<file path="src/rtl/padlock_pkg.sv">
// Shared types, constants and helpers for the button combination padlock.
package padlock_pkg;

    localparam int CODE_LEN = 4;
    localparam int DIGIT_W  = 2;
    localparam int NUM_BUT  = 1 << DIGIT_W;
    localparam int CODE_W   = CODE_LEN * DIGIT_W;
    localparam int IDX_W    = $clog2(CODE_LEN + 1);
    localparam logic [CODE_W-1:0] DEFAULT_CODE = 8'h36;

    typedef enum logic [2:0] {
        IDLE,
        ENTRY,
        CHECK,
        FAIL,
        UNLOCKED,
        LOCKOUT,
        PROGRAM
    } state_t;

    // One shared timer serves every timed state, so it is sized for the longest interval.
    function automatic int cnt_width(input int a, input int b, input int c);
        int w;
        w = $clog2(a);
        if ($clog2(b) > w) w = $clog2(b);
        if ($clog2(c) > w) w = $clog2(c);
        return w;
    endfunction

    function automatic logic [DIGIT_W-1:0] first_digit(input logic [NUM_BUT-1:0] rise);
        first_digit = '0;
        for (int i = NUM_BUT - 1; i >= 0; i--) begin
            if (rise[i]) first_digit = DIGIT_W'(i);
        end
    endfunction

    function automatic logic [CODE_W-1:0] put_digit(input logic [CODE_W-1:0] digits,
                                                    input logic [IDX_W-1:0]  idx,
                                                    input logic [DIGIT_W-1:0] value);
        put_digit = digits;
        for (int i = 0; i < CODE_LEN; i++) begin
            if (idx == IDX_W'(i)) put_digit[i*DIGIT_W +: DIGIT_W] = value;
        end
    endfunction

endpackage

</file>
<file path="src/rtl/padlock_edge_detect.sv">
// Rising-edge detector; previous values reset to 1 so buttons held through reset never fire.
module padlock_edge_detect #(
    parameter int WIDTH = 1
) (
    input  logic             clk,
    input  logic             reset_n,
    input  logic [WIDTH-1:0] level,
    output logic [WIDTH-1:0] rise
);

    logic [WIDTH-1:0] prev;

    always_ff @(posedge clk) begin
        if (!reset_n) prev <= '1;
        else          prev <= level;
    end

    assign rise = level & ~prev;

endmodule

</file>
<file path="src/rtl/padlock_sequencer.sv">
// Padlock controller: code entry, check, unlock hold, entry timeout and failure lockout.
// Defining PADLOCK_PROGRAM_EN adds the prog button and the PROGRAM state for changing the code.
module padlock_sequencer
    import padlock_pkg::*;
#(
    parameter int MAX_FAILS   = 3,
    parameter int LOCKOUT_CYC = 1000,
    parameter int UNLOCK_CYC  = 500,
    parameter int TIMEOUT_CYC = 2000
) (
    input  logic               clk,
    input  logic               reset_n,
    input  logic [NUM_BUT-1:0] but,
    input  logic               open,
`ifdef PADLOCK_PROGRAM_EN
    input  logic               prog,
`endif
    output logic               lock,
    output logic               locked_out,
    output logic               fail_pulse,
    output logic [1:0]         fail_count
);

    localparam int CNT_W = cnt_width(LOCKOUT_CYC, UNLOCK_CYC, TIMEOUT_CYC);

`ifdef PADLOCK_PROGRAM_EN
    localparam int EV_W = NUM_BUT + 2;
`else
    localparam int EV_W = NUM_BUT + 1;
`endif

    state_t              state, state_n;
    logic [CODE_W-1:0]   digits, digits_n;
    logic [IDX_W-1:0]    idx, idx_n;
    logic                ovf, ovf_n;
    logic [CNT_W-1:0]    cnt, cnt_n;
    logic [1:0]          fail_cnt_n;
    logic [CODE_W-1:0]   code;
    logic [EV_W-1:0]     ev_level, rise;
    logic                digit_ev, open_ev, match;
    logic [DIGIT_W-1:0]  digit;

`ifdef PADLOCK_PROGRAM_EN
    logic [CODE_W-1:0]   code_n;
    logic                prog_ev;

    assign ev_level = {prog, open, but};
    assign prog_ev  = rise[NUM_BUT+1];
`else
    assign ev_level = {open, but};
    assign code     = DEFAULT_CODE;
`endif

    padlock_edge_detect #(.WIDTH(EV_W)) u_edge (
        .clk     (clk),
        .reset_n (reset_n),
        .level   (ev_level),
        .rise    (rise)
    );

    assign digit_ev   = |rise[NUM_BUT-1:0];
    assign digit      = first_digit(rise[NUM_BUT-1:0]);
    assign open_ev    = rise[NUM_BUT];
    assign match      = (idx == IDX_W'(CODE_LEN)) && !ovf && (digits == code);
    assign locked_out = (state == LOCKOUT);
    assign fail_pulse = (state == FAIL);

    // The timer idles at zero; only the timed states keep it running.
    always_comb begin
        state_n    = state;
        digits_n   = digits;
        idx_n      = idx;
        ovf_n      = ovf;
        cnt_n      = '0;
        fail_cnt_n = fail_count;
`ifdef PADLOCK_PROGRAM_EN
        code_n     = code;
`endif
        case (state)
            IDLE: begin
                if (digit_ev) begin
                    digits_n = put_digit('0, '0, digit);
                    idx_n    = IDX_W'(1);
                    ovf_n    = 1'b0;
                    state_n  = open_ev ? CHECK : ENTRY;
                end
            end
            ENTRY: begin
                if (digit_ev) begin
                    if (idx == IDX_W'(CODE_LEN)) begin
                        ovf_n = 1'b1;
                    end else begin
                        digits_n = put_digit(digits, idx, digit);
                        idx_n    = idx + IDX_W'(1);
                    end
                end
                if (open_ev) begin
                    state_n = CHECK;
                end else if (!digit_ev) begin
                    if (cnt == CNT_W'(TIMEOUT_CYC - 1)) begin
                        digits_n = '0;
                        idx_n    = '0;
                        ovf_n    = 1'b0;
                        state_n  = IDLE;
                    end else begin
                        cnt_n = cnt + CNT_W'(1);
                    end
                end
            end
            CHECK: begin
                digits_n = '0;
                idx_n    = '0;
                ovf_n    = 1'b0;
                if (match) begin
                    state_n    = UNLOCKED;
                    fail_cnt_n = '0;
                end else begin
                    state_n    = FAIL;
                    fail_cnt_n = (&fail_count) ? fail_count : fail_count + 2'd1;
                end
            end
            FAIL: begin
                state_n = (int'(fail_count) >= MAX_FAILS) ? LOCKOUT : IDLE;
            end
            LOCKOUT: begin
                if (cnt == CNT_W'(LOCKOUT_CYC - 1)) begin
                    state_n    = IDLE;
                    fail_cnt_n = '0;
                end else begin
                    cnt_n = cnt + CNT_W'(1);
                end
            end
            UNLOCKED: begin
                if (cnt == CNT_W'(UNLOCK_CYC - 1)) state_n = IDLE;
                else                               cnt_n   = cnt + CNT_W'(1);
`ifdef PADLOCK_PROGRAM_EN
                if (prog_ev) begin
                    state_n = PROGRAM;
                    cnt_n   = '0;
                end
`endif
            end
`ifdef PADLOCK_PROGRAM_EN
            PROGRAM: begin
                if (digit_ev) begin
                    digits_n = put_digit(digits, idx, digit);
                    idx_n    = idx + IDX_W'(1);
                    if (idx == IDX_W'(CODE_LEN - 1)) begin
                        code_n   = digits_n;
                        digits_n = '0;
                        idx_n    = '0;
                        state_n  = IDLE;
                    end
                end else if (cnt == CNT_W'(TIMEOUT_CYC - 1)) begin
                    digits_n = '0;
                    idx_n    = '0;
                    state_n  = IDLE;
                end else begin
                    cnt_n = cnt + CNT_W'(1);
                end
            end
`endif
            default: state_n = IDLE;
        endcase
    end

    always_ff @(posedge clk) begin
        if (!reset_n) begin
            state      <= IDLE;
            digits     <= '0;
            idx        <= '0;
            ovf        <= 1'b0;
            cnt        <= '0;
            fail_count <= '0;
            lock       <= 1'b1;
        end else begin
            state      <= state_n;
            digits     <= digits_n;
            idx        <= idx_n;
            ovf        <= ovf_n;
            cnt        <= cnt_n;
            fail_count <= fail_cnt_n;
            lock       <= (state_n != UNLOCKED);
        end
    end

`ifdef PADLOCK_PROGRAM_EN
    always_ff @(posedge clk) begin
        if (!reset_n) code <= DEFAULT_CODE;
        else          code <= code_n;
    end
`endif

endmodule

</file>
<file path="config.mk">
export PLATFORM = asap7
export DESIGN_NAME = padlock_sequencer
export DESIGN_NICKNAME = d
export VERILOG_FILES = /design/src/rtl/padlock_pkg.sv /design/src/rtl/padlock_edge_detect.sv /design/src/rtl/padlock_sequencer.sv
export SDC_FILE = /design/constraint.sdc
export NUM_CORES = 1
export LEC_CHECK = 0
export BUFFER_PORTS_ARGS = -buffer_cell BUFx2_ASAP7_75t_R
export CORE_ASPECT_RATIO = 1.75
export CORE_MARGIN = 1
export CORE_UTILIZATION = 60
export CORNER = TC
export CTS_CLUSTER_SIZE = 25
export DETAILED_ROUTE_END_ITERATION = 16
export PLACE_DENSITY = 0.8
export SETUP_SLACK_MARGIN = 2.0
export SLEW_MARGIN = 20
export SYNTH_ARGS = -nofsm -noshare
export SYNTH_HDL_FRONTEND = slang
export SYNTH_HIERARCHICAL = 1
export SYNTH_MINIMUM_KEEP_SIZE = 0
export SYNTH_SLANG_ARGS = --single-unit
export TNS_END_PERCENT = 20
</file>
<file path="constraint.sdc">
# times in ps, capacitances in fF
create_clock -name clk -period 560 [get_ports clk]
set_clock_uncertainty 15 [all_clocks]
set_input_delay 112 -clock clk [delete_from_list [all_inputs] [get_ports clk]]
set_output_delay 112 -clock clk [all_outputs]
set_load 5 [all_outputs]
</file>
Yosys cells after proc, flatten, opt, wreduce, memory -nomap -nowiden:

Cells that the tools add are included.

* eq/ne operators: 17
* order comparisons: 1
* bitwise logic cells: 2
* muxes and demuxes: 49
* reduce and logical (&&, ||, !) cells: 11
* $add $sub $neg: 3

Operators by type and width (number)
* $mux 11: 5
* $mux 8: 6
* $mux 3: 14
* $pmux 11 s3: 1
* $mux 2: 12
* $pmux 8 s3: 1
* $pmux 3 s6: 1
* $eq 3x2->1 const B: 4
* $add 11x1->11 const B: 1
* $eq 11x10->1 const B: 1
* $eq 11x11->1 const B: 1
* $eq 11x9->1 const B: 1
* $eq 3x3->1 const B: 3
* $pmux 3 s3: 1
* $eq 8x6->1 const B: 1
* $eq 3x1->1 const B: 2
* $logic_not 3->1: 2
* $mux 1: 6
* $ne 3x3->1 const B: 2
* $and 5x5->5: 1
* $not 5->5: 1
* $pmux 2 s2: 1
* $reduce_and 2->1: 2
* $reduce_or 4->1: 1
* 11 further kinds: 12

* bits of input ports: 7
* output and inout port bits: 5
* register bits after elaboration: 34
* logic and storage cells: 91

Logic depth before layout (Yosys ltp):

Gate-level depths: netlist of run 1.

* depth in word-level cells: 13
* gate-level depth with buffers: 7
* gate-level depth less buffers: 6

Hierarchy:

Netlist of run 1, hierarchy kept.

Modules (own cells, without submodules)
* padlock_sequencer: area each 25.530 um^2, cells an instance 210, times used 1, sequential area each 8.456 um^2
* padlock_edge_detect: area each 3.106 um^2, cells an instance 21, times used 1, sequential area each 1.458 um^2

Least setup slack after synthesis of run 1:

No wires, ideal clock.

* kind: input port to flip-flop
* start: input but[0]
* end: register cnt[5]
* slack: 208.5 ps
* path buffers: 1
* setup time: 20.3 ps
* data arrival time: 316.1 ps
* stages: 7
* required time: 524.7 ps
* cells stage by stage: AND2x2 > OR4x1 > BUFx2 > INVx1 > OA211x2 > OA31x2 > AND3x1

* cells in the longest elaborated chain, start to end: 5

Ends and longest elaborated chain
* start: declaration: line padlock_sequencer.sv:13 `input logic [NUM_BUT-1:0] but,`
* $and 5x5->5: line padlock_edge_detect.sv:18 `assign rise = level & ~prev;`
* $reduce_or 4->1: line padlock_sequencer.sv:61 `assign digit_ev = |rise[NUM_BUT-1:0];`
* $mux 11: line padlock_sequencer.sv:99 `end else if (!digit_ev) begin`
* $mux 11: line padlock_sequencer.sv:97 `if (open_ev) begin`
* $pmux 11 s3: line padlock_sequencer.sv:79 `case (state)`
* end signal: assignment: line padlock_sequencer.sv:181 `cnt <= cnt_n;`
* end: declaration: line padlock_sequencer.sv:36 `logic [CNT_W-1:0] cnt, cnt_n;`

No other way between the ends.
A chain may end at the register's enable or synchronous reset.

Worst setup path after layout of run 1:

* start: register state[1]
* end: output locked_out

* cells in the longest elaborated chain, start to end: 1

Ends and longest elaborated chain
* start: declaration: line padlock_sequencer.sv:32 `state_t state, state_n;`
* start signal: assignment: line padlock_sequencer.sv:177 `state <= state_n;`
* $eq 3x3->1: line padlock_sequencer.sv:65 `assign locked_out = (state == LOCKOUT);`
* end: declaration: line padlock_sequencer.sv:19 `output logic locked_out,`

No other way between the ends.

==> metrics, run 1 <==
Synth Register Bits 34; status completed; synth unique cells 32; DP HPWL 373 um; total CTS buffers 5; ys flop type DFFHQNx1; P per Cell Area approximately 4800 nW/um^2; Fin Setup TNS 0 ps; share of layout cells above drive strength 1 a little under a third; warnings from Yosys 33; VDD IR-drop max 2870 uV; Critical Path AT 272 ps; Buf/Inv on CP 3; average size of a mapped cell 0.124 sq um; Die Footprint 80.4 sq um; Non-Filler Instances 307; Setup Buffers After CTS 0; Max Fclk 2510 MHz; slowest stage delay, CP 97 ps; pin count of the biggest net entering global routing 17; slew margin rel. 68.8%; sequential area share after synthesis 34.6%; Tightest Pin Transition 100 ps; Slowest cell on crit path DFFHQNx1; Die Wd 7.22 um; Placed Cells incl. Taps 299; Core Area 46.2 sq um; final slew viol count 0; Worst-Skew Late Latency 52 ps; Initial Util 62.0%; DR DRC count 0; Die H 11.1 um; Total Wirelength just under 500 um; Power Total 0.151 mW; CP Max Fanout 13; Root Buffer BUFx2; CTS tree done; Worst-path clk slew between 30 and 40 ps; CTS H-tree depth 2; GRT overflow 0; DR pass1 iterations 2; maximum root-to-sink buffer count 2; WL/cell 1.57 um; GR Util All Layers 7.72%; Post-Syn Nets 238; via count 1999; RSZ-0062 raised after global routing false; ANT cells 0; Min-Delay Path Depth 2; Initial DRC Count between 50 and 60; Max-cap violations 0; Startpoint Class flip-flop; DR vias/cell 6.51; Worst Path Class, Setup flip-flop to output port; IO buf count 11; Crit. path cell count 4; GP Congestion between 0.5 and 0.6; share of flip-flops with an asynchronous set or reset 0%; post-CTS resize count 0; leak pwr 27.1 nW; CTS sink count 34; Post-Syn Instances 231; final setup fails 0; antenna-violating nets left 0; top cell family by delay on the critical path flip-flops; Layout area overhead 8.91%; fin crit period 399 ps; I/O pin total 12; nets 247; critical path capture point type output port; WP data required 433 ps; row cnt 33; worst hold path type flip-flop to flip-flop; Mapped Area 28.6 sq um; crit path cell chain INVx1 -> OR3x1 -> INVx2 -> BUFx2; Post-CTS Hold Buffers 0; Reg2Reg Depth 5; via count of the first global-routing pass between 1500 and 2000; final period utilization 71.2%; first-pass GRT wire length 805 um; Final Hold Violating Endpoints 0
==> registers in the layout, summed over array words and instances, names as in the netlist <==
| signal | cells |
|---|---|
| idx | 3 |
| lock | 1 |
| cnt | 11 |
| digits | 8 |
| fail_count | 2 |
| u_edge/prev | 5 |
| ovf | 1 |
| state | 3 |
==> metrics by stage <==
step	hold slack (ps)	util [%]	area (sq um)	worst slack, ps
3_3_place_gp	54.3	65.9	30.4	159
3_5_place_dp	53.9	65.9	30.4	154
5_1_grt	55.3	67.5	31.2	149
2_1_floorplan	50.3	-	28.6	209
4_1_cts	53.3	67.5	31.2	161
6_report	53.8	67.5	31.2	161
==> metal layers <==
metal  wire (um)  GRT usage (%)
M4            23           1.43
M7             0              0
M5            17           2.98
M3           278           18.5
M2           161           13.8
M6             0              0
==> cell usage after synthesis, types with 3 or more instances <==
master / instances / area share (%)
AND2x2: 19 / 5.8
DFFHQNx1: 34 / 35
NAND2x1: 23 / 7.0
NOR2x1: 6 / 1.8
NAND2x2: 5 / 2.5
OA21x2: 10 / 3.6
AND3x1: 15 / 4.6
XOR2x2: 3 / 1.7
OR4x1: 8 / 2.9
OR2x2: 6 / 1.8
OR5x1: 3 / 1.2
OA211x2: 9 / 3.7
OR3x1: 15 / 4.6
AO21x1: 9 / 2.7
BUFx2: 6 / 1.5
NOR3x1: 3 / 1.7
INVx1: 24 / 3.7
AND5x1: 7 / 2.9
AND4x1: 9 / 3.2
==> final timing paths <==
check	start	to	slack [ps]
worst max-delay path	state[1]	locked_out	161
worst min-delay path	cnt[8]	cnt[8]	54
worst max register to register	u_edge/prev[0]	digits[6]	232
worst min register to register	cnt[8]	cnt[8]	54
==> layout by cell type, fill, tap and decap left out <==
cell type	Yosys	routed
AND2x2	19	19
AND3x1	15	15
AND4x1	9	9
AND5x1	7	7
AO21x1	9	9
AO221x1	2	2
AO31x2	1	1
AO32x1	2	2
AOI21x1	1	1
BUFx10	0	1
BUFx2	6	17
BUFx4f	0	1
DFFHQNx1	34	34
INVx1	24	24
INVx2	2	2
NAND2x1	23	23
NAND2x2	5	5
NAND3x1	1	1
NOR2x1	6	6
NOR3x1	3	3
OA211x2	9	9
OA21x2	10	10
OA31x2	1	1
OAI21x1	2	2
OR2x2	6	6
OR2x6	1	1
OR3x1	15	15
OR4x1	8	8
OR5x1	3	3
XNOR2x2	1	1
XOR2x2	3	3
==> area by class of cell <==
type,instances,area [sq um]
multi-input cells,162,16.6
repair buffers,11,0.802
fillers,262,15.0
inverters,26,1.17
clock buffers,8,0.758
flip-flops and latches,34,9.91
well taps,66,1.92
==> power breakdown <==
group	total (mW)	switching [mW]	internal, mW	leakage (nW)
clock network	0.0456	0.0241	0.0215	0.853
logic	0.0268	0.0137	0.0131	18.7
registers	0.0785	0.00362	0.0749	7.49
total	0.151	0.0414	0.109	27.1
==> logic make-up after synthesis <==
logic type      count (synthesis)  synth area share [%]
xor+xnor                        4                  2.24
simple gates                  121                  41.2
flops                          34                  34.6
buf+inv                        35                  7.33
compound gates                 37                  14.6
==> tightest hold or removal path, delay by kind of cell (launching register included) <==
family,cells,cell delay [ps]
flip-flops,1,61
AND/OR/NAND/NOR,2,27
(Power assumes the default switching activity.)
==> run 2: changes to the inputs <==
--- a/config.mk
+++ b/config.mk
@@ -5,14 +5,15 @@
 export SDC_FILE = /design/constraint.sdc
 export NUM_CORES = 1
 export LEC_CHECK = 0
+export ABC_AREA = 1
 export BUFFER_PORTS_ARGS = -buffer_cell BUFx2_ASAP7_75t_R
 export CORE_ASPECT_RATIO = 1.75
 export CORE_MARGIN = 1
-export CORE_UTILIZATION = 60
+export CORE_UTILIZATION = 56
 export CORNER = TC
 export CTS_CLUSTER_SIZE = 25
 export DETAILED_ROUTE_END_ITERATION = 16
-export PLACE_DENSITY = 0.8
+export PLACE_DENSITY = 0.79
 export SETUP_SLACK_MARGIN = 2.0
 export SLEW_MARGIN = 20
 export SYNTH_ARGS = -nofsm -noshare
==> constraint.sdc (replaced) <==
# times in ps, capacitances in fF
create_clock -name clk -period 362 [get_ports clk]
set_clock_uncertainty 15 [all_clocks]
set_input_delay 72.4 -clock clk [delete_from_list [all_inputs] [get_ports clk]]
set_output_delay 72.4 -clock clk [all_outputs]
set_load 5 [all_outputs]
==> run 2 against run 1 <==
Compared with the run above:
- non-clock buffer count is 4 higher
- clock power is 110% higher
- synthesized cell count is 21% higher
- die area is 25% higher
- critical path type unchanged
- critical endpoint unchanged
==> metrics, run 2 <==
status completed; max reg flops 11; critical path capture point type output port; Die H 12.5 um; top post-synthesis cells by area DFFHQNx1, NOR2x2, NOR2x1; GR Util All Layers 7.36%; WP data required 275 ps; warnings from Yosys 33; Reg with most FFs cnt; Power Total 0.279 mW; Fin Setup TNS 0 ps; Layout area overhead 8.20%; GRT overflow 0; worst hold path type input pin to flip-flop; Tightest Pin Transition roughly 79 ps; Worst-Skew Late Latency 53 ps; Total Wirelength 527 um; Max Fclk ~3000 MHz; Startpoint Class flip-flop; post-CTS resize count 0; Post-Syn Instances between 200 and 300; GP Congestion roughly 0.5; final hold slack about 18 ps; first-pass GRT wire length ~900 um; Max-cap violations 0; via count between 2000 and 2500; slew margin rel. 75.3%; Core Area ~60 sq um; Post-CTS Hold Buffers 0; largest registers cnt: 11 flops, digits: 8 flops, u_edge/prev: 5 flops; Root Buffer BUFx2; final setup fails 0; DR pass1 iterations 2; final slew viol count 0; fin crit period 331 ps; CTS tree done; CP Max Fanout 6; Post-Syn Nets 286; antenna-violating nets left 0; Critical Path AT 244 ps; average size of a mapped cell ~0.13 sq um; VDD IR-drop max around 2100 uV; row cnt 38; share of layout cells above drive strength 1 a little under a third; Setup Buffers After CTS 0; Die Wd 8.01 um; Initial Util 58.1%; leak pwr ~32 nW; Synth top area share approximately 28%; most frequent cells in the layout INVx1, DFFHQNx1, NOR2x1, NAND2x1, OAI21x1; ANT cells 0; via count of the first global-routing pass between 2000 and 2500; DR DRC count 0; share of flip-flops with an asynchronous set or reset 0%; CTS H-tree depth 2; RSZ-0062 raised after global routing false; total CTS buffers 5; I/O pin total 12; Mapped Area 35.4 sq um; synth unique cells 30; most common cell in the synthesized netlist INVx1; Worst-path clk slew 33 ps; sequential area share after synthesis between 20% and 30%; final period utilization 91.5%; synth cell count leaders INVx1, DFFHQNx1, NOR2x1; IO buf count 11; CTS sink count 34; Fill cells 346; nets 296; WL/cell roughly 1.4 um; ys flop type DFFHQNx1; DR vias/cell 5.48; Initial DRC Count 38; pin count of the biggest net entering global routing 17; post-layout util between 60% and 70%; area leader, netlist DFFHQNx1; Worst Path Class, Setup flip-flop to output port; P per Cell Area 7280 nW/um^2; Die Footprint 100 sq um; DP HPWL around 440 um; Final Hold Violating Endpoints 0; most common cell after layout, fill and taps aside INVx1; maximum root-to-sink buffer count 2; Synth Register Bits 34
==> run 2: cell types whose count changed in the layout (fill, tap and decap cells not counted), moves of 7 or more <==
cell	before	now
NOR2x1	6	28
NOR2x2	0	17
OAI21x1	2	18
OR3x1	15	1
AOI21x1	1	14
INVx1	24	36
NAND3x1	1	11
AND2x2	19	10
OA211x2	9	0
NAND2x2	5	13
AND4x1	9	2
AND5x1	7	0
OR4x1	8	1
==> run 2: kinds of logic after synthesis <==
logic type | count (synthesis) | share of synthesized area, %
simple gates | 128 | 40.4
compound gates | 54 | 17.2
buf+inv | 53 | 9.84
flops | 34 | 28.0
xor+xnor | 10 | 4.53
==> run 2: final timing paths <==
check | slack [ps] | start | cells past startpoint | to
setup reg to reg | 71 | cnt[0] | 9 | cnt[10]
hold reg to reg | 51 | digits[1] | 2 | digits[1]
setup / recovery | 31 | state[0] | 3 | locked_out
hold / removal | 18 | but[2] | 3 | u_edge/prev[2]
==> run 2: metrics by stage <==
step | setup slack, ps | instance area [sq um] | std cells
floorplan | 85.6 | 35.4 | 279
global placement | 42.2 | 37.2 | 358
detailed placement | 38.4 | 37.2 | 358
CTS | 30.0 | 38.3 | 366
global route | 18.5 | 38.3 | 366
finish | 30.8 | 38.3 | 366
==> run 2: cell type report <==
| type | count | area [sq um] | share of cell area, % |
|---|---|---|---|
| multi-input cells | 192 | 22.0 | 57.4 |
| well taps | 76 | 2.22 | 5.79 |
| inverters | 41 | 1.90 | 4.95 |
| clock buffers | 8 | 1.12 | 2.93 |
| repair buffers | 15 | 1.15 | 3.01 |
| flip-flops and latches | 34 | 9.91 | 25.9 |
==> run 2: critical path, cell delays in order, from the launching register on <==
cell and delay, ps:
DFFHQNx1 74, INVx2 22, AND3x1 53, BUFx2 41
==> run 2: layer usage <==
metal  part of all wire (%)  vias up  wire length (um)  GRT usage, %
M3                       63       36               333          19.0
M1                        -      897                 -             -
M5                      3.8        0                20          3.15
M6                        0        0                 0             0
M7                        0        -                 0             0
M4                      3.0       15                16          1.94
M2                       30     1058               157          11.3
==> run 2: where the power goes <==
group | switching (mW) | total, mW | internal (mW)
clock | 0.0391 | 0.0970 | 0.0578
combinational | 0.0380 | 0.0600 | 0.0220
sequential | 0.00579 | 0.122 | 0.116
total | 0.0829 | 0.279 | 0.196
==> run 3: changes to the inputs <==
--- a/config.mk
+++ b/config.mk
@@ -13,7 +13,7 @@
 export CORNER = TC
 export CTS_CLUSTER_SIZE = 25
 export DETAILED_ROUTE_END_ITERATION = 16
-export PLACE_DENSITY = 0.79
+export PLACE_DENSITY = 0.85
 export SETUP_SLACK_MARGIN = 2.0
 export SLEW_MARGIN = 20
 export SYNTH_ARGS = -nofsm -noshare
==> constraint.sdc (replaced) <==
# times in ps, capacitances in fF
create_clock -name clk -period 362 [get_ports clk]
set_clock_uncertainty 15 [all_clocks]
set_input_delay 72.4 -clock clk [delete_from_list [all_inputs] [get_ports clk]]
set_output_delay 72.4 -clock clk [all_outputs]
set_load 1 [all_outputs]
==> run 3 against run 2 <==
Compared with the run above:
- clock power down 28%
- final cell count up 0.27%
- cell area down 0.57%
- global-route usage down 0.37 points
- via count up 2.4%
- sequential cell count unchanged
- sequential share of layout area rose by 0.15 points
- count of clock-buffer cells in the layout is the same
- worst hold slack better by 2.3 ps
- largest cell class unchanged
- largest power group unchanged
==> metrics, run 3 (same netlist as run 2, synthesis figures left out) <==
status completed; CP Max Fanout 8; Max-cap violations 0; largest registers cnt: 11 flops, digits: 8 flops, u_edge/prev: 5 flops; WP data required 275 ps; nets 297; DR DRC count 0; I/O pin total 12; DR pass1 iterations 2; leak pwr 31.5 nW; Die Footprint 100 sq um; Hold Path Origin but[3]; critical path capture point type output port; GR Util All Layers 6.99%; Post-CTS Hold Buffers 0; M4 wire length around 16 um; row cnt 38; first-pass GRT wire length 895 um; GP Congestion 0.505; final setup fails 0; most frequent cells in the layout INVx1, DFFHQNx1, NOR2x1, NAND2x1, OAI21x1; CTS sink count 34; final period utilization approximately 88%; Worst-path clk slew 31 ps; Setup Buffers After CTS 0; VDD IR-drop max 1430 uV; antenna-violating nets left 0; Startpoint Class flip-flop; WL/cell 1.39 um; Max Fclk 3120 MHz; wl on M2 147 um; Crit. Startpoint state[2]; post-CTS resize count 0; worst hold path type input pin to flip-flop; DP HPWL 444 um; P per Cell Area about 6600 nW/um^2; max reg flops 11; Fin Setup TNS 0 ps; DR vias/cell 5.60; Die H 12.5 um; Root Buffer BUFx2; GRT overflow 0; RSZ-0062 raised after global routing false; ANT cells 0; maximum root-to-sink buffer count 2; total CTS buffers 5; IO buf count 11; via count of the first global-routing pass 2116; M3 WL between 300 and 400 um; Total Wirelength 509 um; Reg with most FFs cnt; Initial DRC Count 38; pin count of the biggest net entering global routing 17; Die Wd 8.01 um; Power Total approximately 0.25 mW; Final Hold Violating Endpoints 0; Layout area overhead 7.58%; fin crit period between 300 and 400 ps; CTS tree done; most common cell after layout, fill and taps aside INVx1; Core Area 60.9 sq um; Tightest Pin Transition ~80 ps; Worst Path Class, Setup flip-flop to output port; Initial Util 58.1%; final slew viol count 0; slew margin rel. 75.6%; CTS H-tree depth 2; Worst-Skew Late Latency 52 ps; reg2reg start cnt[0]; share of layout cells above drive strength 1 30.6%; Critical Path AT 233 ps; via count 2054
## run 3: per-stage QoR
step                setup slack, ps  hold slack, ps  util [%]  std cells  area [sq um]
detailed placement             35.6            52.9      61.2        359          37.3
CTS                            40.3            18.4      62.5        367          38.1
global route                   30.6            17.0      62.5        367          38.1
global placement               42.5            51.4      61.2        359          37.3
finish                         41.7            20.7      62.5        367          38.1
floorplan                      85.6            49.5         -        279          35.4
## run 3: layout make-up
type	instances	area, sq um
clock buffers	8	0.758
fillers	328	22.9
inverters	41	1.90
multi-input cells	192	22.0
flip-flops and latches	34	9.91
well taps	76	2.22
repair buffers	16	1.30
## run 3: power breakdown
part / total (mW) / switching (mW) / internal [mW]
registers: 0.122 / 0.00571 / 0.116
logic: 0.0596 / 0.0376 / 0.0220
clock network: 0.0696 / 0.0364 / 0.0332
total: 0.251 / 0.0797 / 0.172
## run 3: worst max-delay path, cell delays in order, from the launching register on
cell	delay [ps]
DFFHQNx1	80
INVx1	17
AND3x1	50
BUFx2	31
## run 3: worst paths after layout
check	end	slack [ps]	cells past startpoint
max reg2reg	cnt[2]	64	9
max	locked_out	42	3
min reg2reg	digits[1]	52	2
min	u_edge/prev[3]	21	3
## run 3: per-layer routing
layer	part of all wire (%)	GRT usage, %	vias to the layer above
M4	3.1	1.54	15
M6	0	0	0
M2	29	10.6	1088
M1	-	-	899
M3	65	18.6	52
M7	0	0	-
M5	3.1	2.64	0
